<file path="config.mk">
export PLATFORM = ihp-sg13g2
export DESIGN_NAME = instruction_fetch_unit_flat
export DESIGN_NICKNAME = d
export VERILOG_FILES = /design/src/rtl/cpu_pkg.sv /design/src/rtl/instruction_fetch_unit_if.sv /design/src/rtl/instruction_fetch_unit_next_pc.sv /design/src/rtl/instruction_fetch_unit.sv /design/src/flat_wrapper.sv
export SDC_FILE = /design/constraint.sdc
export NUM_CORES = 1
export LEC_CHECK = 0
export ABC_AREA = 1
export ABC_CLOCK_PERIOD_IN_PS = 4350
export BUFFER_PORTS_ARGS = -buffer_cell sg13g2_buf_2
export CORE_MARGIN = 20
export CORE_UTILIZATION = 56
export CTS_BUF_LIST = sg13g2_buf_4 sg13g2_buf_8
export DETAILED_ROUTE_END_ITERATION = 10
export PLACE_DENSITY = 0.88
export SETUP_SLACK_MARGIN = 0.2
export SLEW_MARGIN = 0
export SYNTH_ARGS = -nofsm -noshare
export SYNTH_HDL_FRONTEND = slang
export SYNTH_SLANG_ARGS = --single-unit
</file>
<file path="constraint.sdc">
create_clock -name Clock -period 4.35 [get_ports Clock]
set_input_delay 1.0875 -clock Clock [delete_from_list [all_inputs] [get_ports Clock]]
set_output_delay 1.0875 -clock Clock [all_outputs]
set_load 0.1 [all_outputs]
</file>
<file path="src/rtl/cpu_pkg.sv">
// Shared definitions for the 24-bit single-cycle CPU front end:
// opcode constants, instruction field positions and the fetch state encoding.
package cpu_pkg;

  // Opcode encodings (instr[23:20])
  localparam logic [3:0] OP_RTYPE = 4'b0110;
  localparam logic [3:0] OP_ADDI  = 4'b0001;
  localparam logic [3:0] OP_LS    = 4'b0010;
  localparam logic [3:0] OP_SS    = 4'b0011;
  localparam logic [3:0] OP_BR    = 4'b0100;
  localparam logic [3:0] OP_HALT  = 4'b1111;

  // Instruction field bit positions
  localparam int OPCODE_MSB = 23;
  localparam int OPCODE_LSB = 20;
  localparam int RS_MSB     = 19;
  localparam int RS_LSB     = 16;
  localparam int RT_MSB     = 15;
  localparam int RT_LSB     = 12;
  localparam int IMM_MSB    = 11;
  localparam int IMM_LSB    = 0;
  localparam int RD_MSB     = 11;
  localparam int RD_LSB     = 8;
  localparam int FUNCT_MSB  = 7;
  localparam int FUNCT_LSB  = 0;

  localparam int IMM_W = IMM_MSB - IMM_LSB + 1;

  // Fetch unit control states
  typedef enum logic [1:0] {
    FETCH = 2'b00,
    ISSUE = 2'b01,
    HALT  = 2'b10
  } fetch_state_e;

  // True for every opcode the decoder understands, HALT included.
  function automatic logic is_legal_opcode(input logic [3:0] op);
    logic legal;
    case (op)
      OP_RTYPE, OP_ADDI, OP_LS, OP_SS, OP_BR, OP_HALT: legal = 1'b1;
      default:                                         legal = 1'b0;
    endcase
    return legal;
  endfunction

endpackage

</file>
<file path="src/rtl/instruction_fetch_unit_if.sv">
// Bundles the instruction-memory request/ack port and the issue
// valid/ready port of the fetch unit. The fetch unit is the master;
// instruction memory plus decoder/datapath form the slave side.
interface instruction_fetch_unit_if #(
  parameter int ADDR_W  = 10,
  parameter int INSTR_W = 24
);

  // Instruction memory side
  logic                imem_req;
  logic [ADDR_W-1:0]   imem_addr;
  logic                imem_ack;
  logic [INSTR_W-1:0]  imem_rdata;

  // Issue side toward decoder and datapath
  logic                issue_valid;
  logic                issue_ready;
  logic [INSTR_W-1:0]  instr;
  logic [3:0]          OPCODE;
  logic [ADDR_W-1:0]   pc;
  logic                Branch;
  logic                BranchCond;

  // Status
  logic                halted;
  logic                illegal_op;

  modport master (
    output imem_req, imem_addr, issue_valid, instr, OPCODE, pc, halted, illegal_op,
    input  imem_ack, imem_rdata, issue_ready, Branch, BranchCond
  );

  modport slave (
    input  imem_req, imem_addr, issue_valid, instr, OPCODE, pc, halted, illegal_op,
    output imem_ack, imem_rdata, issue_ready, Branch, BranchCond
  );

endinterface

</file>
<file path="src/rtl/instruction_fetch_unit_next_pc.sv">
// next_pc_calc: sequential successor of pc, optionally displaced by the
// sign-extended 12-bit immediate. Everything wraps modulo 2^ADDR_W.
module next_pc_calc
  import cpu_pkg::*;
#(
  parameter int ADDR_W = 10
) (
  input  logic [ADDR_W-1:0] pc,
  input  logic [IMM_W-1:0]  imm12,
  input  logic              take_branch,
  output logic [ADDR_W-1:0] next_pc
);

  // Wide enough to hold both the sign-extended immediate and the pc.
  localparam int EXT_W = (ADDR_W > IMM_W) ? ADDR_W : IMM_W;

  logic [EXT_W-1:0]  imm_ext;
  logic [ADDR_W-1:0] offset;
  logic              unused_imm_bits;

  // Sign-extend, truncate to the pc width and add pc + 1.
  always_comb begin
    imm_ext         = EXT_W'($signed(imm12));
    // Bits above ADDR_W vanish in the modulo sum.
    unused_imm_bits = ^imm_ext;
    offset          = take_branch ? imm_ext[ADDR_W-1:0] : '0;
    next_pc         = pc + ADDR_W'(1) + offset;
  end

endmodule

</file>
<file path="src/rtl/instruction_fetch_unit.sv">
// Instruction fetch unit: owns the PC, fetches 24-bit words over a
// req/ack handshake, issues them under valid/ready, resolves branches
// on issue acceptance, drops illegal opcodes and stops on HALT.
module instruction_fetch_unit
  import cpu_pkg::*;
#(
  parameter int                ADDR_W   = 10,
  parameter int                INSTR_W  = 24,
  parameter logic [ADDR_W-1:0] RESET_PC = '0
) (
  input  logic                     Clock,
  input  logic                     Reset,
  instruction_fetch_unit_if.master bus
);

  fetch_state_e         state_q, state_d;
  logic [ADDR_W-1:0]    pc_q, pc_d;
  logic [INSTR_W-1:0]   instr_q, instr_d;
  logic                 imem_req_q, imem_req_d;
  logic                 issue_valid_q, issue_valid_d;
  logic                 halted_q, halted_d;
  logic                 illegal_op_q, illegal_op_d;

  logic [3:0]           fetched_op;
  logic                 take_branch;
  logic [ADDR_W-1:0]    next_pc;

  // Branch inputs only matter on the cycle an issued instruction is accepted;
  // in every other state the calculator yields pc + 1.
  assign take_branch = (state_q == ISSUE) & bus.Branch & bus.BranchCond;

  next_pc_calc #(
    .ADDR_W (ADDR_W)
  ) u_next_pc (
    .pc          (pc_q),
    .imm12       (instr_q[IMM_MSB:IMM_LSB]),
    .take_branch (take_branch),
    .next_pc     (next_pc)
  );

  assign fetched_op = bus.imem_rdata[OPCODE_MSB:OPCODE_LSB];

  // Next-state and next-output logic for the FETCH / ISSUE / HALT controller.
  always_comb begin
    // NOTE: every _d gets a default first so no path through the case can infer a latch.
    state_d       = state_q;
    pc_d          = pc_q;
    instr_d       = instr_q;
    imem_req_d    = 1'b0;
    issue_valid_d = 1'b0;
    halted_d      = halted_q;
    illegal_op_d  = 1'b0;

    case (state_q)
      FETCH: begin
        imem_req_d = 1'b1;
        // An ack only counts while our request is actually on the bus.
        if (imem_req_q && bus.imem_ack) begin
          instr_d = bus.imem_rdata;
          if (fetched_op == OP_HALT) begin
            state_d    = HALT;
            halted_d   = 1'b1;
            imem_req_d = 1'b0;
          end else if (!is_legal_opcode(fetched_op)) begin
            // Skip the word and immediately request the next one.
            illegal_op_d = 1'b1;
            pc_d         = next_pc;
          end else begin
            state_d       = ISSUE;
            issue_valid_d = 1'b1;
            imem_req_d    = 1'b0;
          end
        end
      end

      ISSUE: begin
        issue_valid_d = 1'b1;
        if (bus.issue_ready) begin
          pc_d          = next_pc;
          state_d       = FETCH;
          issue_valid_d = 1'b0;
          imem_req_d    = 1'b1;
        end
      end

      HALT: begin
        halted_d = 1'b1;
      end

      default: begin
        state_d = FETCH;
      end
    endcase
  end

  // State and output registers with synchronous reset.
  always_ff @(posedge Clock) begin
    // NOTE: sequential state uses non-blocking assignments so every flop samples pre-edge values.
    if (Reset) begin
      state_q       <= FETCH;
      pc_q          <= RESET_PC;
      instr_q       <= '0;
      imem_req_q    <= 1'b0;
      issue_valid_q <= 1'b0;
      halted_q      <= 1'b0;
      illegal_op_q  <= 1'b0;
    end else begin
      state_q       <= state_d;
      pc_q          <= pc_d;
      instr_q       <= instr_d;
      imem_req_q    <= imem_req_d;
      issue_valid_q <= issue_valid_d;
      halted_q      <= halted_d;
      illegal_op_q  <= illegal_op_d;
    end
  end

  assign bus.imem_req    = imem_req_q;
  assign bus.imem_addr   = pc_q;
  assign bus.issue_valid = issue_valid_q;
  assign bus.instr       = instr_q;
  assign bus.OPCODE      = instr_q[OPCODE_MSB:OPCODE_LSB];
  assign bus.pc          = pc_q;
  assign bus.halted      = halted_q;
  assign bus.illegal_op  = illegal_op_q;

endmodule
</file>
<file path="src/flat_wrapper.sv">
// flat-port wrapper written by rule: the top's interface ports become plain ports
module instruction_fetch_unit_flat import cpu_pkg::*;
#(
  parameter int                ADDR_W   = 10,
  parameter int                INSTR_W  = 24,
  parameter logic [ADDR_W-1:0] RESET_PC = '0
)
  (Clock, Reset, bus_imem_req, bus_imem_addr, bus_issue_valid, bus_instr, bus_OPCODE, bus_pc, bus_halted, bus_illegal_op, bus_imem_ack, bus_imem_rdata, bus_issue_ready, bus_Branch, bus_BranchCond);
  instruction_fetch_unit_if #(.ADDR_W(ADDR_W), .INSTR_W(INSTR_W)) bus_i ();
  input  logic Clock;
  input  logic Reset;
  output wire logic [$bits(bus_i.imem_req)-1:0] bus_imem_req;
  output wire logic [$bits(bus_i.imem_addr)-1:0] bus_imem_addr;
  output wire logic [$bits(bus_i.issue_valid)-1:0] bus_issue_valid;
  output wire logic [$bits(bus_i.instr)-1:0] bus_instr;
  output wire logic [$bits(bus_i.OPCODE)-1:0] bus_OPCODE;
  output wire logic [$bits(bus_i.pc)-1:0] bus_pc;
  output wire logic [$bits(bus_i.halted)-1:0] bus_halted;
  output wire logic [$bits(bus_i.illegal_op)-1:0] bus_illegal_op;
  input wire logic [$bits(bus_i.imem_ack)-1:0] bus_imem_ack;
  input wire logic [$bits(bus_i.imem_rdata)-1:0] bus_imem_rdata;
  input wire logic [$bits(bus_i.issue_ready)-1:0] bus_issue_ready;
  input wire logic [$bits(bus_i.Branch)-1:0] bus_Branch;
  input wire logic [$bits(bus_i.BranchCond)-1:0] bus_BranchCond;
  assign bus_imem_req = bus_i.imem_req;
  assign bus_imem_addr = bus_i.imem_addr;
  assign bus_issue_valid = bus_i.issue_valid;
  assign bus_instr = bus_i.instr;
  assign bus_OPCODE = bus_i.OPCODE;
  assign bus_pc = bus_i.pc;
  assign bus_halted = bus_i.halted;
  assign bus_illegal_op = bus_i.illegal_op;
  assign bus_i.imem_ack = bus_imem_ack;
  assign bus_i.imem_rdata = bus_imem_rdata;
  assign bus_i.issue_ready = bus_issue_ready;
  assign bus_i.Branch = bus_Branch;
  assign bus_i.BranchCond = bus_BranchCond;
  instruction_fetch_unit #(.ADDR_W(ADDR_W), .INSTR_W(INSTR_W), .RESET_PC(RESET_PC)) u_core (.Clock(Clock), .Reset(Reset), .bus(bus_i));
endmodule
</file>
<file path="ihp-sg13g2_excerpts/config.mk">
# Excerpt of ihp-sg13g2/config.mk
# A value set with ?= is a default, which the design's own settings replace.
export DONT_USE_CELLS += \
sg13g2_lgcp_1 \
sg13g2_sighold \
sg13g2_slgcp_1 \
sg13g2_dfrbp_2
export CORE_MARGIN ?= 17.5
export PLACE_DENSITY ?= 0.65
export MIN_ROUTING_LAYER    ?= Metal2
export MAX_ROUTING_LAYER    ?= Metal5
</file>
<file path="ihp-sg13g2_excerpts/tech.lef">
# Excerpt of ihp-sg13g2/lef/sg13g2_tech.lef
LAYER Metal2
  TYPE ROUTING ;
  DIRECTION VERTICAL ;
  PITCH 0.48 ;
  WIDTH 0.20 ;
END Metal2
LAYER Metal3
  TYPE ROUTING ;
  DIRECTION HORIZONTAL ;
  PITCH 0.42 ;
  WIDTH 0.20 ;
END Metal3
LAYER Metal4
  TYPE ROUTING ;
  DIRECTION VERTICAL ;
  PITCH 0.48 ;
  WIDTH 0.20 ;
END Metal4
LAYER Metal5
  TYPE ROUTING ;
  DIRECTION HORIZONTAL ;
  PITCH 0.42 ;
  WIDTH 0.20 ;
END Metal5
# Excerpt of ihp-sg13g2/lef/sg13g2_stdcell.lef
SITE CoreSite
  CLASS CORE ;
  SIZE 0.48 BY 3.78 ;
END CoreSite
</file>
<file path="ihp-sg13g2_excerpts/setRC.tcl">
# Excerpt of ihp-sg13g2/setRC.tcl
# kohm/um and pF/um, for estimates until the routed wires are extracted.
set_layer_rc -layer Metal2 -resistance 2.53519E-03 -capacitance 1.69121E-04
set_layer_rc -layer Metal3 -resistance 1.54329E-03 -capacitance 1.82832E-04
set_layer_rc -layer Metal4 -resistance 6.31424E-04 -capacitance 1.66454E-04
set_layer_rc -layer Metal5 -resistance 6.84051E-04 -capacitance 8.57431E-05
set_wire_rc -signal -resistance 2.07259E-03 -capacitance 1.73072E-04
set_wire_rc -clock -resistance 2.48603E-03 -capacitance 1.44812E-04
</file>
<file path="ihp-sg13g2_excerpts/cells.lib">
/* Parts of the Liberty data used for synthesis and timing (excerpt, values as in the source).
   Cells: for some kinds of gate, the type with the most total area after synthesis of the first
   run. It also covers part of the worst setup path after synthesis of the first run. Delay tables
   are given for some arcs of that path. Everything else is left out. */
/* ihp-sg13g2/lib/sg13g2_stdcell_typ_1p20V_25C.lib */
library (sg13g2_stdcell_typ_1p20V_25C) {
  delay_model : table_lookup;
  capacitive_load_unit (1,pf);
  leakage_power_unit : "1pW";
  time_unit : "1ns";
  voltage_unit : "1V";
  nom_temperature : 25;
  nom_voltage : 1.2;
  operating_conditions (sg13g2_stdcell_typ_1p20V_25C) {
    process : 1;
    temperature : 25;
    voltage : 1.2;
  }
  lu_table_template (TIMING_DELAY_7x7ds1) {
    variable_1 : input_net_transition;
    variable_2 : total_output_net_capacitance;
  }
  cell (sg13g2_a21oi_1) {
    area : 9.072;
    cell_leakage_power : 114.477;
    pin (Y) {
      direction : "output";
      function : "!((A1*A2)+B1)";
    }
    pin (A1) {
      direction : "input";
      capacitance : 0.00301392;
    }
    pin (A2) {
      direction : "input";
      capacitance : 0.00304949;
    }
    pin (B1) {
      direction : "input";
      capacitance : 0.00287829;
    }
  }
  cell (sg13g2_dfrbpq_1) {
    area : 48.9888;
    cell_leakage_power : 510.516;
    pin (Q) {
      direction : "output";
      function : "IQ";
    }
    pin (CLK) {
      direction : "input";
      capacitance : 0.00276968;
    }
    pin (D) {
      direction : "input";
      capacitance : 0.00141962;
    }
    pin (RESET_B) {
      direction : "input";
      capacitance : 0.00508666;
    }
    ff (IQ,IQN) {
      clear : "RESET_B'";
      clocked_on : "CLK";
      next_state : "D";
    }
  }
  cell (sg13g2_inv_1) {
    area : 5.4432;
    cell_leakage_power : 63.0032;
    pin (Y) {
      direction : "output";
      function : "!(A)";
    }
    pin (A) {
      direction : "input";
      capacitance : 0.00286745;
    }
  }
  cell (sg13g2_nand2_2) {
    area : 10.8864;
    pin (Y) {
      direction : "output";
      function : "!(A*B)";
      timing () {
        related_pin : "A";
        timing_sense : negative_unate;
        timing_type : combinational;
        cell_rise (TIMING_DELAY_7x7ds1) {
          index_1 ("0.0186, 0.0966, 0.174, 0.3294, 0.6408, 1.263, 2.5074");
          index_2 ("0.001, 0.0468, 0.078, 0.1296, 0.216, 0.36, 0.6");
          values ( \
            "0.0204448, 0.0866931, 0.130066, 0.201709, 0.321519, 0.521535, 0.854174", \
            "0.0389719, 0.129352, 0.17423, 0.246253, 0.366263, 0.566894, 0.898911", \
            "0.0479238, 0.162963, 0.213153, 0.287989, 0.408361, 0.608127, 0.94122", \
            "0.0586559, 0.215349, 0.278572, 0.365618, 0.493871, 0.696396, 1.0294", \
            "0.0700427, 0.290943, 0.376267, 0.490198, 0.644725, 0.866484, 1.20814", \
            "0.0791267, 0.387389, 0.510154, 0.665455, 0.870482, 1.14542, 1.53377", \
            "0.0791996, 0.503868, 0.678895, 0.90381, 1.19155, 1.56492, 2.05927" \
          );
        }
      }
    }
    pin (A) {
      direction : "input";
      capacitance : 0.00559162;
    }
    pin (B) {
      direction : "input";
      capacitance : 0.00571313;
    }
  }
  cell (sg13g2_nor2b_2) {
    area : 12.7008;
    pin (Y) {
      direction : "output";
      function : "!(A+!B_N)";
      timing () {
        related_pin : "A";
        timing_sense : negative_unate;
        timing_type : combinational;
        cell_rise (TIMING_DELAY_7x7ds1) {
          index_1 ("0.0186, 0.0966, 0.174, 0.3294, 0.6408, 1.263, 2.5074");
          index_2 ("0.001, 0.0468, 0.078, 0.1296, 0.216, 0.36, 0.6");
          values ( \
            "0.0307219, 0.166918, 0.257092, 0.405377, 0.653767, 1.06762, 1.75655", \
            "0.0513053, 0.202243, 0.292557, 0.441398, 0.690123, 1.10406, 1.79484", \
            "0.0617032, 0.235822, 0.327424, 0.476224, 0.724669, 1.13937, 1.82792", \
            "0.0761514, 0.293664, 0.394833, 0.548381, 0.797729, 1.21153, 1.90119", \
            "0.0947806, 0.380969, 0.505954, 0.681406, 0.944173, 1.36145, 2.05083", \
            "0.118572, 0.500238, 0.662401, 0.883606, 1.19224, 1.64553, 2.34493", \
            "0.148311, 0.654464, 0.874507, 1.16672, 1.56439, 2.11179, 2.89584" \
          );
        }
      }
    }
    pin (A) {
      direction : "input";
      capacitance : 0.00567165;
    }
    pin (B_N) {
      direction : "input";
      capacitance : 0.00268047;
    }
  }
  cell (sg13g2_o21ai_1) {
    area : 9.072;
    cell_leakage_power : 126.64;
    pin (Y) {
      direction : "output";
      function : "!((A1+A2)*B1)";
    }
    pin (A1) {
      direction : "input";
      capacitance : 0.00337155;
    }
    pin (A2) {
      direction : "input";
      capacitance : 0.0033406;
    }
    pin (B1) {
      direction : "input";
      capacitance : 0.00320963;
    }
  }
}
</file>
After elaboration in Yosys (flattened, before gate mapping). Index checks and enable logic that the tools add are counted. W data, S select, Z words.

Register bits after elaboration: 40. Latch bits: 0. RAM bits: 0. ROM bits: 0. Input port bits: 30. Word-level logic and storage cells: 66. Memories: 0.

Add/subtract/negate cells: 2. $mul: 0. Divide/modulo/power cells: 0. Order comparisons: 0. Equal/unequal tests: 14. Shift-type cells: 0. Mux-type cells: 28. Bitwise logic cells: 5. Reductions and logical operators: 10.

Operators with widths (count): $mux W10 (5); $pmux W10 S2 (1); $mux W1 (14); $add A10 B1 Y10 const B (1); $add A10 B10 Y10 (1); $eq A4 B2 Y1 const B (2); $eq A4 B3 Y1 const B (2); $mux W2 (4); $ne A2 B2 Y1 const B (3); $pmux W1 S2 (3); $pmux W2 S3 (1); $reduce_or A6 Y1 (1); $reduce_and A5 Y1 (1); $eq A4 B1 Y1 const B (1); $eq A4 B4 Y1 const B (1); $ne A2 B1 Y1 const B (2); $reduce_and A4 Y1 (1); $reduce_bool A2 Y1 (2); $ne A3 B1 Y1 const B (1); $not A1 Y1 (3); $reduce_and A3 Y1 (1); $reduce_or A3 Y1 (1); $and A1 B1 Y1 (2); $eq A2 B1 Y1 const B (1); other kinds (4) (4).

Logic depth before layout (Yosys ltp). Gate-level depths: netlist of the first run.

Depth in word-level cells: 10. Gate-level depth with buffers: 22. Depth with buffers taken out: 22.

By module. Synthesis of the first run repeated with hierarchy kept, for this count alone.

Cells, all modules: 286. Area, all modules: 4085.1 um^2.

Modules (own cells, without submodules): instruction_fetch_unit (times used 1, cells each 224, area an instance 3457.3 um^2, seq. area each 1959.6 um^2); next_pc_calc (times used 1, cells each 62, area an instance 627.8 um^2, seq. area each 0.0 um^2).

Worst setup path after synthesis of the first run. Ideal clock, no wire load.

Path kind: input port to flip-flop. From: input port bus_BranchCond. To: register u_core.pc_q[9] (netlist: u_core.bus.imem_addr[9]). Library setup time: 0.118 ns. Arrival time: 2.271 ns. Required time: 4.232 ns. Path slack: 1.961 ns. Cell stages on the path: 21. Buffers on the path: 0. Path through: nand2_2 > nor3_2 > nor2b_2 > o21ai_1 > nand2_1 > nand2_2 > nand2_2 > nand2_2 > nand2_2 > nand2_2 > nand2_2 > nand2_2 > nand2_2 > nand2_2 > nand2_2 > nand2_2 > nand2_2 > nand2_2 > nand2b_2 > nor2b_2 > nor2b_2.

Longest elaborated chain between the ends: 7. Elaborated cells between the ends (all ways): 8. Those cells by class: add/sub (1); mux (6); bitwise (1).

RTL lines: from (decl) (line flat_wrapper.sv:24) `input wire logic [$bits(bus_i.BranchCond)-1:0] bus_BranchCond;`; $and A1 B1 Y1 (*) (line instruction_fetch_unit.sv:30) `assign take_branch = (state_q == ISSUE) & bus.Branch & bus.BranchCond;`; $mux W10 (*) (line instruction_fetch_unit_next_pc.sv:26) `offset = take_branch ? imm_ext[ADDR_W-1:0] : '0;`; $add A10 B10 Y10 (*) (line instruction_fetch_unit_next_pc.sv:27) `next_pc = pc + ADDR_W'(1) + offset;`; $mux W10 (line instruction_fetch_unit.sv:64) `end else if (!is_legal_opcode(fetched_op)) begin`; $mux W10 (line instruction_fetch_unit.sv:60) `if (fetched_op == OP_HALT) begin`; $mux W10 (line instruction_fetch_unit.sv:58) `if (imem_req_q && bus.imem_ack) begin`; $pmux W10 S2 (*) (line instruction_fetch_unit.sv:54) `case (state_q)`; to (signal assigned) (line instruction_fetch_unit.sv:109) `pc_q <= pc_d;`; to (decl) (line instruction_fetch_unit.sv:17) `logic [ADDR_W-1:0] pc_q, pc_d;`.

Mark *: on every way between the ends. The rest lies on a longest branch, timed or not. The select of a mux whose other input is x is not followed. A chain may end at the register's enable or synchronous reset.

Worst setup path after layout of the first run. Ends and elaborated chain as after synthesis.

Use of the excerpt's cells after synthesis of the first run.
Cells by type: dfrbpq_1 (count 40, area 1959.6 um^2); a21oi_1 (count 41, area 372.0 um^2); o21ai_1 (count 33, area 299.4 um^2); inv_1 (count 35, area 190.5 um^2); nand2_2 (count 16, area 174.2 um^2); nor2b_2 (count 9, area 114.3 um^2); types not in the excerpt (18) (count 80, area 736.6 um^2); all cells (count 254, area 3846.5 um^2).

Slew, load and delay along the worst setup path after synthesis of the first run. Ideal clock, no wire load.

Path kind: input port to flip-flop. Input arrival: 1.0875 ns.

Arcs: nand2_2 (timing arc B to Y, transitions rise to fall, input transition 0.0000 ns, load capacitance 0.0174 pF, cell delay 0.0623 ns, output arrival 1.1498 ns); nor3_2 (timing arc B to Y, transitions fall to rise, input transition 0.0602 ns, load capacitance 0.0118 pF, cell delay 0.1265 ns, output arrival 1.2763 ns); nor2b_2 (timing arc A to Y, transitions rise to fall, input transition 0.1167 ns, load capacitance 0.0090 pF, cell delay 0.0575 ns, output arrival 1.3338 ns); o21ai_1 (timing arc A1 to Y, transitions fall to rise, input transition 0.0392 ns, load capacitance 0.0080 pF, cell delay 0.1240 ns, output arrival 1.4577 ns); nand2_1 (timing arc A to Y, transitions rise to fall, input transition 0.1233 ns, load capacitance 0.0055 pF, cell delay 0.0816 ns, output arrival 1.5393 ns); nand2_2 (timing arc A to Y, transitions fall to rise, input transition 0.0614 ns, load capacitance 0.0108 pF, cell delay 0.0476 ns, output arrival 1.5869 ns); nand2_2 (timing arc A to Y, transitions rise to fall, input transition 0.0398 ns, load capacitance 0.0055 pF, cell delay 0.0439 ns, output arrival 1.6308 ns); nand2_2 (timing arc A to Y, transitions fall to rise, input transition 0.0352 ns, load capacitance 0.0108 pF, cell delay 0.0397 ns, output arrival 1.6704 ns); nand2_2 (timing arc A to Y, transitions rise to fall, input transition 0.0575 ns, load capacitance 0.0055 pF, cell delay 0.0491 ns, output arrival 1.7195 ns); nand2_2 (timing arc A to Y, transitions fall to rise, input transition 0.0361 ns, load capacitance 0.0108 pF, cell delay 0.0399 ns, output arrival 1.7595 ns); nand2_2 (timing arc A to Y, transitions rise to fall, input transition 0.0575 ns, load capacitance 0.0055 pF, cell delay 0.0491 ns, output arrival 1.8086 ns); nand2_2 (timing arc A to Y, transitions fall to rise, input transition 0.0361 ns, load capacitance 0.0108 pF, cell delay 0.0399 ns, output arrival 1.8485 ns); nand2_2 (timing arc A to Y, transitions rise to fall, input transition 0.0575 ns, load capacitance 0.0055 pF, cell delay 0.0491 ns, output arrival 1.8976 ns); nand2_2 (timing arc A to Y, transitions fall to rise, input transition 0.0361 ns, load capacitance 0.0108 pF, cell delay 0.0399 ns, output arrival 1.9375 ns); nand2_2 (timing arc A to Y, transitions rise to fall, input transition 0.0578 ns, load capacitance 0.0055 pF, cell delay 0.0492 ns, output arrival 1.9867 ns); nand2_2 (timing arc A to Y, transitions fall to rise, input transition 0.0362 ns, load capacitance 0.0108 pF, cell delay 0.0400 ns, output arrival 2.0266 ns); nand2_2 (timing arc A to Y, transitions rise to fall, input transition 0.0578 ns, load capacitance 0.0083 pF, cell delay 0.0560 ns, output arrival 2.0827 ns); nand2_2 (timing arc A to Y, transitions fall to rise, input transition 0.0439 ns, load capacitance 0.0057 pF, cell delay 0.0341 ns, output arrival 2.1168 ns); nand2b_2 (timing arc B to Y, transitions rise to fall, input transition 0.0517 ns, load capacitance 0.0026 pF, cell delay 0.0404 ns, output arrival 2.1571 ns); nor2b_2 (timing arc B_N to Y, transitions fall to fall, input transition 0.0276 ns, load capacitance 0.0055 pF, cell delay 0.0802 ns, output arrival 2.2373 ns); nor2b_2 (timing arc A to Y, transitions fall to rise, input transition 0.0267 ns, load capacitance 0.0014 pF, cell delay 0.0341 ns, output arrival 2.2714 ns).

Arrival time: 2.2714 ns. Required time: 4.2324 ns. Path slack: 1.9610 ns.

==> out/results.tsv, run 1 <==
metric	value	unit
status	finished, final reports clean	
die area	15100	um^2
DR vias	1858	
Final Hold Viols	0	
Multi-input gate area	1488	um^2
Starting Density	58.69	%
PwrDens	183.4	nW/um^2
# IOs	82	
Comb pwr share	22.9	%
max_cap viols	0	
Routed WL	7613	um
drt first-iter violations	76	
insertion delay to the later sink of the worst-skew pair	0.23	ns
Pleak	131.7	nW
placeable core region	6554	um^2
Clk pwr share	16.9	%
max frequency	0.4181	GHz
vias in the first global route	1959	
grt total ovfl	0	
most frequent cells in the layout	buf_2 (81), a21oi_1 (41), dfrbpq_1 (40), tiehi (40), inv_1 (35)	
worst hold margin	0.2912	ns
CP required	4.46	ns
Worst Hold Class	reg -> reg	
share of layout cells above drive strength 1	32.26	%
Critical Path Source Type	input pin	
Crit Path Max Fanout	8	
filler cell count	298	
Design Power	0.9009	mW
setup violators final	0	
endpoint class of the critical path	flop	
Reg clk slew, reported paths	0.04	ns
Critical-path top delay cell	buf_1	
Int Power	0.6469	mW
Crit path largest cell delay	0.17	ns
Flop pwr share	60.2	%
FP Rows	21	
clock tree buffer depth	2	
crit-path leading delay family	simple AND/OR/NAND/NOR gates	
number of synthesized register bits	40	
CP Data Arrival Time	2.51	ns
commonest non-fill, non-tap cell in the layout	buf_2	
die width	122.9	um
Synth-to-Final Area Change	27.74	%
Worst Setup Path Type	in -> reg	
register area share after synthesis	50.94	%
Layout Nets	404	
placed cell areas	4783	um^2
Max Slew Vio Count	0	
tap cells	0	
syn avg cell area	15.14	um^2
largest net degree at the start of global routing	9	
die height	122.9	um
Bufs and invs on worst path	2	
initial antenna violation count	0	
Tightest Pin Transition	0.2809	ns
# DRC	0	
via/cell ratio	4.995	
max-fanout violation count	0	
HPWL Detailed	6335	um
maximum vdd drop	1192	uV
most frequent CP cell	nand2_2	
post-CTS sizing	0	
clk_skew	0.004455	ns
Tot GR Track Use	7.252	%
Setup Fix Bufs, Post-CTS	0	
critical path, cell by cell	buf_2, nand2_2, nor2_2, buf_1, nand3_1, nor2b_2, nand2_2, nand2_2, nand2_2, nand2_2, nand2_2, nand2_2, nand2_2, nand2_2, nand2_2, nand2_2, nand2_2, nand3_1, nand2_1, nor2b_2, nor2b_2	
htree depth	3	
sw power	0.2538	mW
Net Sw Frac	28.17	%
setup_tns	0	ns
final RePlAce weighted congestion	0.5563	
synthesized cell area	3847	um^2
post-route ant nets	0	
root buf cell	buf_4	
Worst slew margin	88.80	%
Ys Warns	1	
Num CTS Buffers	9	
ys flop type	dfrbpq_1	
Yosys cell types	24	
RSZ-0062 raised after global routing	false	
first-pass GRT wire length	12050	um
drt wl/cell	20.47	um
CTS tree	built	
hold_buf cts	0	
synthesized instance count	254	
DR pass1 iterations	4	
sequential cell area	1960	um^2
Core Util, Final	74.97	%
fin crit period	2.392	ns
CTS Sinks	40	
design area	4913	um^2
buffers added on ports	81	
Tcrit/Tclk final	54.99	%
antenna diode count	0	
==> cells in the mapped netlist (2+ instances only) <==
cell      instances  area share, %
o21ai_1          33            7.8
a22oi_1           2           0.56
nand3_1           7            1.7
nand2_2          16            4.5
nand2_1           8            1.5
nor2b_2           9            3.0
nor3_1            6            1.4
xnor2_1           9            3.4
inv_1            35            5.0
nor3_2            2           0.85
buf_1            25            4.7
nor2_1            9            1.7
a21oi_1          41            9.7
nor2b_1           3           0.71
dfrbpq_1         40             51
==> sequential cells by signal, indices dropped and copies added, names as in the netlist <==
| register | cells |
|---|---|
| u_core.bus.halted | 1 |
| u_core.bus.instr | 24 |
| u_core.state_q | 2 |
| u_core.bus.issue_valid | 1 |
| u_core.bus.imem_addr | 10 |
| u_core.bus.illegal_op | 1 |
| u_core.bus.imem_req | 1 |
==> stage by stage <==
step           setup slack [ns]  cells
4_1_cts                   1.993    372
6_report                  1.958    372
3_3_place_gp              1.836    363
3_5_place_dp              1.752    363
2_1_floorplan             1.961    293
5_1_grt                   1.838    372
==> worst register-to-register path, stage by stage (launching register included) <==
cell and delay (ns):
dfrbpq_1 0.22, inv_4 0.03, nand2_2 0.10, nor2_2 0.08, buf_1 0.17, nand3_1 0.15, nor2b_2 0.13, nand2_2 0.04
nand2_2 0.06, nand2_2 0.04, nand2_2 0.06, nand2_2 0.04, nand2_2 0.06, nand2_2 0.04, nand2_2 0.06, nand2_2 0.04
nand2_2 0.06, nand2_2 0.05, nand3_1 0.08, nand2_1 0.06, nor2b_2 0.04, nor2b_2 0.04
==> area by class of cell <==
cell class,count,area share [%]
tie,40,5.908
sequential,40,39.88
inverter,36,4.099
multi-input combinational,151,30.28
clock buffer,9,2.659
timing repair buffer,96,17.17
==> power by group through the flow <==
| stage | clock [mW] | combinational [mW] | sequential, mW |
|---|---|---|---|
| finish | 0.152 | 0.206 | 0.542 |
| global route | 0.172 | 0.218 | 0.544 |
| CTS | 0.158 | 0.207 | 0.542 |
| detailed placement | 0 | 0.207 | 0.548 |
| global placement | 0 | 0.204 | 0.547 |
| floorplan | 0 | 0.0804 | 0.630 |
==> kinds of logic after synthesis <==
| group | Yosys count | synth area share, % |
|---|---|---|
| DFF | 40 | 50.94 |
| AOI/OAI and AO/OA | 77 | 18.35 |
| and+or+nand+nor | 64 | 16.56 |
| xor gates and xnor gates | 10 | 3.774 |
| buffers and inverters | 62 | 10.19 |
| other | 1 | 0.1887 |
==> final timing paths <==
path	startpoint	end	slack, ns	cells past startpoint
worst max-delay path	bus_BranchCond	u_core.bus.imem_addr[9]	1.96	21
worst min-delay path	u_core.bus.instr[18]	u_core.bus.instr[18]	0.29	2
worst max register to register	u_core.state_q[1]	u_core.bus.imem_addr[9]	2.61	21
worst min register to register	u_core.bus.instr[18]	u_core.bus.instr[18]	0.29	2
==> per-layer routing <==
metal / wire length (um) / up-vias / part of all wire (%) / global-route usage [%]
Metal1: - / 1034 / - / -
Metal2: 4026 / 795 / 53 / 18.82
Metal5: 0 / - / 0 / 0
Metal4: 167 / 0 / 2.2 / 0
Metal3: 3419 / 29 / 45 / 11.17
Note: power is estimated with default switching activity, not from simulation.
==> inputs of run 2 (changes only) <==
Settings changed: ABC_CLOCK_PERIOD_IN_PS 4350 to 1900, CORE_UTILIZATION 56 to 47, PLACE_DENSITY 0.88 to 0.78.
Clock period 4.35 ns to 1.9 ns, I/O delays scaled along.
==> run 2 against run 1 <==
Die area rose by 13%. Via count is 0.27% higher. First-iteration DRC count fell by 5.3%. Flip-flop and latch count stayed put. Combinational power is 130% higher. Critical path depth is 1 higher. Worst hold slack worse by 0.0029 ns. Clock power rose to 2.5 times the previous value. Non-clock buffer count increased by 9. Sequential share of layout area decreased by 1.2 points. Cell area increased by 3.4%. Core utilization decreased by 10 points. Critical path type unchanged. Largest power group unchanged.
==> out/results.tsv, run 2 (synthesized netlist as in run 1, its figures left out) <==
metric	value	unit	change
status	finished, final reports clean		
die area	17020	um^2	+13%
# placed instances	366		+0.83%
Final Hold Viols	0		unchanged
most frequent cells in the layout	buf_2 (79), inv_1 (42), a21oi_1 (41)		
post-route ant nets	0		unchanged
Tcrit/Tclk final	89.19	%	
clk_skew	0.005006	ns	+0.0005505 ns
max frequency	0.5901	GHz	
insertion delay to the later sink of the worst-skew pair	0.23	ns	about the same
# DRC	0		unchanged
largest net degree at the start of global routing	9		unchanged
clock tree buffer depth	2		unchanged
htree depth	3		unchanged
Metal3 routed WL	3419	um	unchanged
placeable core region	7845	um^2	+20%
Worst Setup Path Type	in -> reg		
Critical-path top delay cell	o21ai_1		
FP Rows	23		+9.5%
Crit path largest cell delay	0.14	ns	-0.03 ns
setup violators final	0		unchanged
Num CTS Buffers	9		unchanged
initial antenna violation count	0		unchanged
CP Depth	22		+4.8%
Core Util, Final	64.73	%	-10 points
RSZ-0062 raised after global routing	true		
DR vias	1863		+0.27%
CP Data Arrival Time	1.81	ns	-0.70 ns
Synth-to-Final Area Change	32.03	%	
Design Power	2.104	mW	+130%
CTS tree	built		
Bufs and invs on worst path	1		-1
CTS Sinks	40		unchanged
max_cap viols	0		unchanged
Crit Path Max Fanout	3		-5
Worst slew margin	88.45	%	-0.35 points
max reg flops	24		unchanged
endpoint class of the critical path	flop		
CP required	2.02	ns	-2.44 ns
die height	130.5	um	+6.2%
# IOs	82		unchanged
hold path depth	2		unchanged
share of layout cells above drive strength 1	32.22	%	-0.042 points
Routed WL	7752	um	+1.8%
max-fanout violation count	0		unchanged
hold_buf cts	0		unchanged
Critical Path Source Type	input pin		
maximum vdd drop	4651	uV	+290%
buffers added on ports	81		unchanged
internal reg-to-reg setup slack	0.25	ns	-2.36 ns
drt first-iter violations	72		-5.3%
critical path, cell by cell	buf_16, nand2_2, nor3_2, nor2_2, o21ai_1, nand2_1, nand2_2, nand2_2, nand2_2, nand2_2, nand2_2, nand2_2, nand2_2, nand2_2, nand2_2, nand2_2, nand2_2, nand2_2, nand2_2, nand2b_2, nor2b_2, nor2b_2		
HPWL Detailed	6358	um	+0.37%
Int Power	1.499	mW	+130%
setup_tns	0	ns	unchanged
sw power	0.6051	mW	+140%
Comb pwr share	22.8	%	about the same
crit-path leading delay family	simple AND/OR/NAND/NOR gates		
PwrDens	414.4	nW/um^2	+130%
top sig layer	Metal4		
Net Sw Frac	28.76	%	+0.58 points
Max Slew Vio Count	0		unchanged
Tightest Pin Transition	0.2896	ns	+0.008740 ns
non-filler cells, final	388		+4.3%
Flop pwr share	59.0	%	-1.2 points
root buf cell	buf_4		
fin crit period	1.695	ns	
tap cells	0		unchanged
worst hold margin	0.2883	ns	-0.002871 ns
first-pass GRT wire length	11680	um	-3.0%
vias in the first global route	1819		-7.1%
Metal4 routed WL	143	um	-14%
Starting Density	49.03	%	-9.7 points
Clk pwr share	18.3	%	+1.4 points
via/cell ratio	4.802		-3.9%
Routed Metal2 length	4189	um	+4.0%
drt wl/cell	19.98	um	-2.4%
grt total ovfl	0		unchanged
Worst Reg2Reg Path Length in Cells	22		+4.8%
final RePlAce weighted congestion	0.5615		+0.93%
commonest non-fill, non-tap cell in the layout	buf_2		
Layout Nets	413		+2.2%
Pleak	199.8	nW	+52%
most frequent CP cell	nand2_2		
DR pass1 iterations	4		unchanged
Reg clk slew, reported paths	0.05	ns	about the same
die width	130.5	um	+6.2%
Tot GR Track Use	6.270	%	-0.98 points
antenna diode count	0		unchanged
Worst Hold Class	reg -> reg		
run 2: changes by cell type in the layout (fill, tap and decap cells not counted):
| cell | change |
|---|---|
| nor2_1 | -1 |
| nor2_2 | +1 |
| buf_1 | +9 |
| buf_16 | +1 |
| dfrbpq_1 | -4 |
| buf_8 | +1 |
| buf_2 | -2 |
| inv_1 | +7 |
| dfrbpq_2 | +4 |
run 2: per-layer routing:
metal | track usage [%] | vias to the layer above
Metal1 | - | 1063
Metal2 | 16.20 | 773
Metal3 | 9.710 | 27
Metal4 | 0 | 0
Metal5 | 0 | -
run 2: power by group through the flow:
| stage | Combinational (mW) | Sequential [mW] | Clock (mW) |
|---|---|---|---|
| 3_5_place_dp | 0.475 | 1.26 | 0 |
| 3_3_place_gp | 0.470 | 1.25 | 0 |
| 4_1_cts | 0.475 | 1.24 | 0.402 |
| 5_1_grt | 0.505 | 1.25 | 0.434 |
| 6_report | 0.479 | 1.24 | 0.385 |
| 2_1_floorplan | 0.184 | 1.44 | 0 |
run 2: area by class of cell:
| type | instances | area [um^2] |
|---|---|---|
| tie | 40 | 290.3 |
| inverter | 36 | 201.4 |
| clock buffer | 9 | 130.6 |
| timing repair buffer | 105 | 959.8 |
| clock inverter | 7 | 38.10 |
| sequential | 40 | 1967 |
| multi-input combinational | 151 | 1491 |
| fill | 422 | 2767 |
run 2: per-stage QoR:
stage,worst slack (ns),cell area (um^2)
after floorplan,0.1444,4133
after detailed placement,-0.03207,4808
final,0.2053,5079
after global placement,0.05193,4808
after CTS,0.2065,4977
after global routing,0.1119,5079
run 2: repair_timing:
item	4_1_cts	5_1_grt
pin swaps	1	8
endpoints found under the setup margin	1	2
cloned	0	0
endpoints found under the hold margin	0	0
resized for setup	0	6
setup buffers	0	6
run 2: worst paths after layout:
path                        endpoint                 start
min reg2reg     u_core.bus.instr[17]  u_core.bus.instr[17]
max          u_core.bus.imem_addr[9]            bus_Branch
max reg2reg  u_core.bus.imem_addr[9]     u_core.state_q[1]
min             u_core.bus.instr[17]  u_core.bus.instr[17]
run 2: worst register-to-register path: stages (launching register included):
cell and delay, ns:
dfrbpq_2 0.21, inv_4 0.03, nand2_2 0.10, nor3_2 0.13
nor2_2 0.06, o21ai_1 0.14, nand2_1 0.09, nand2_2 0.06
nand2_2 0.05, nand2_2 0.05, nand2_2 0.05, nand2_2 0.04
nand2_2 0.05, nand2_2 0.04, nand2_2 0.05, nand2_2 0.04
nand2_2 0.05, nand2_2 0.04, nand2_2 0.06, nand2_2 0.04
nand2b_2 0.05, nor2b_2 0.09, nor2b_2 0.04
==> inputs of run 3 (changes only) <==
Settings changed: CORE_ASPECT_RATIO from default to 1.2, SKIP_LAST_GASP from default to 1.
==> run 3 against run 2 <==
First-iteration DRC count rose by 69%. Highest routed layer unchanged. Sequential power barely moved. Critical path type unchanged. Critical endpoint unchanged. Die area grew 0.18%.
==> out/results.tsv, run 3 (synthesized netlist as in run 1, its figures left out) <==
metric	value	unit	change
PwrDens	415.1	nW/um^2	+0.18%
first-pass GRT wire length	11980	um	+2.6%
CTS tree	built		
Tot GR Track Use	6.438	%	+0.17 points
HP Start	u_core.bus.instr[15]		
root buf cell	buf_4		
Pleak	198.0	nW	-0.92%
Max Slew Vio Count	0		unchanged
endpoint class of the critical path	flop		
Comb pwr share	22.7	%	about the same
reg2reg start	u_core.state_q[1]		
setup_tns	0	ns	unchanged
DR vias	1882		+1.0%
RSZ-0062 raised after global routing	true		
vias in the first global route	1876		+3.1%
via/cell ratio	4.826		+0.50%
CTS Sinks	40		unchanged
CP required	2.01	ns	about the same
Num CTS Buffers	9		unchanged
Worst Reg2Reg Path Length in Cells	22		unchanged
max frequency	0.6216	GHz	+5.3%
tap cells	0		unchanged
largest net degree at the start of global routing	9		unchanged
filler cell count	394		-6.6%
Routed WL	7805	um	+0.68%
FP Rows	25		+8.7%
FF-to-FF End	u_core.bus.imem_addr[9]		
die width	122.6	um	-6.0%
# IOs	82		unchanged
share of layout cells above drive strength 1	32.05	%	-0.17 points
clk_skew	0.005219	ns	+0.0002132 ns
buffers added on ports	81		unchanged
WHS Endpoint	u_core.bus.instr[15]		
Clk pwr share	18.0	%	-0.3 points
grt total ovfl	0		unchanged
Layout Nets	416		+0.73%
Net Sw Frac	28.68	%	-0.079 points
status	finished, final reports clean		
Synth-to-Final Area Change	31.08	%	
post-route ant nets	0		unchanged
fin crit period	1.609	ns	-0.08582 ns
max-fanout violation count	0		unchanged
HPWL Detailed	6433	um	+1.2%
Worst Setup Path Type	in -> reg		
most frequent cells in the layout	buf_2 (82), a21oi_1 (41), inv_1 (41)		
die area	17050	um^2	+0.18%
drt first-iter violations	122		+69%
DR pass1 iterations	4		unchanged
Reg clk slew, reported paths	0.04	ns	about the same
Crit Path Max Fanout	3		unchanged
Flop pwr share	59.3	%	+0.3 points
placed cell areas	4801	um^2	-0.15%
Worst Hold Class	reg -> reg		
non-filler cells, final	390		+0.52%
design area	5042	um^2	-0.71%
antenna diode count	0		unchanged
Tcrit/Tclk final	84.68	%	-4.5 points
setup violators final	0		unchanged
sequential cell area	1967	um^2	unchanged
htree depth	3		unchanged
Starting Density	49.59	%	+0.56 points
hold path depth	2		unchanged
final RePlAce weighted congestion	0.5656		+0.73%
# placed instances	365		-0.27%
maximum vdd drop	4855	uV	+4.4%
insertion delay to the later sink of the worst-skew pair	0.23	ns	about the same
CP Data Arrival Time	1.72	ns	-0.09 ns
internal reg-to-reg setup slack	0.32	ns	+0.07 ns
Final Hold Viols	0		unchanged
sw power	0.6002	mW	-0.81%
max_cap viols	0		unchanged
clock tree buffer depth	2		unchanged
Tightest Pin Transition	0.2279	ns	-0.06171 ns
placeable core region	7757	um^2	-1.1%
initial antenna violation count	0		unchanged
Multi-input gate area	1488	um^2	-0.24%
Critical Path Source Type	input pin		
max reg flops	24		unchanged
die height	139.1	um	+6.6%
# DRC	0		unchanged
drt wl/cell	20.01	um	+0.17%
commonest non-fill, non-tap cell in the layout	buf_2		
Worst slew margin	90.91	%	+2.5 points
Int Power	1.493	mW	-0.43%
-- run 3: cell types whose count changed in the layout (fill, tap and decap cells not counted) --
cell / change
nor2_1: +1
buf_1: +2
buf_16: -1
inv_1: -1
buf_2: +3
buf_8: -1
nor2_2: -1
-- run 3: layout make-up --
| type | instances | share of cell area, % |
|---|---|---|
| Timing Repair Buffer | 108 | 18.50 |
| Clock buffer | 9 | 2.591 |
| Clock inverter | 6 | 0.6477 |
| Tie cell | 40 | 5.757 |
| Sequential cell | 40 | 39.01 |
| Multi-Input combinational cell | 151 | 29.51 |
| Inverter | 36 | 3.994 |
-- run 3: what timing repair did --
action / 4_1_cts / 5_1_grt
setup buffers: 0 / 10
resized for setup: 0 / 3
hold buffers: 0 / 0
hold endpoints to repair: 0 / 0
endpoints found under the setup margin: 0 / 2
-- run 3: critical path, stage by stage --
cell	delay (ns)
buf_2	0.06
nand2_2	0.08
nor3_2	0.10
nor2b_2	0.06
o21ai_1	0.12
nand2_1	0.10
nand2_2	0.05
nand2_2	0.05
nand2_2	0.04
nand2_2	0.04
nand2_2	0.04
nand2_2	0.05
nand2_2	0.04
nand2_2	0.05
nand2_2	0.04
nand2_2	0.05
nand2_2	0.04
nand2_2	0.06
nand2_2	0.04
nand2b_2	0.04
nor2b_2	0.08
nor2b_2	0.04
-- run 3: metal layers --
layer	wire length [um]	global-route usage (%)	part of all wire (%)	up-vias
Metal4	181	0	2.3	0
Metal2	4145	16.60	53	785
Metal3	3479	10.02	45	31
Metal1	-	-	-	1066
Metal5	0	0	0	-
-- run 3: metrics by stage --
step | setup slack [ns] | utilization, % | power [mW] | hold slack, ns
global placement | 0.06076 | 61.89 | 1.724 | 0.2741
detailed placement | 0.004238 | 61.89 | 1.730 | 0.2805
CTS | 0.2277 | 64.00 | 2.112 | 0.2921
finish | 0.2911 | 65.01 | 2.093 | 0.2881
floorplan | 0.1444 | - | 1.626 | 0.3002
global route | 0.1707 | 65.01 | 2.171 | 0.3009
-- run 3: worst max path at each step --
stage / start / to / depth (start not counted)
2_1_floorplan: bus_BranchCond / u_core.bus.imem_addr[9] / 21
3_3_place_gp: bus_BranchCond / u_core.bus.imem_addr[9] / 22
3_5_place_dp: bus_BranchCond / u_core.bus.imem_addr[9] / 22
4_1_cts: u_core.state_q[0] / u_core.bus.imem_addr[9] / 21
5_1_grt: bus_Branch / u_core.bus.imem_addr[9] / 22
6_report: bus_Branch / u_core.bus.imem_addr[9] / 22
-- run 3: power by group through the flow --
stage,logic (mW),registers (mW),clock network [mW]
3_5_place_dp,0.475,1.26,0
3_3_place_gp,0.471,1.25,0
2_1_floorplan,0.184,1.44,0
6_report,0.474,1.24,0.378
5_1_grt,0.499,1.25,0.426
4_1_cts,0.476,1.24,0.395
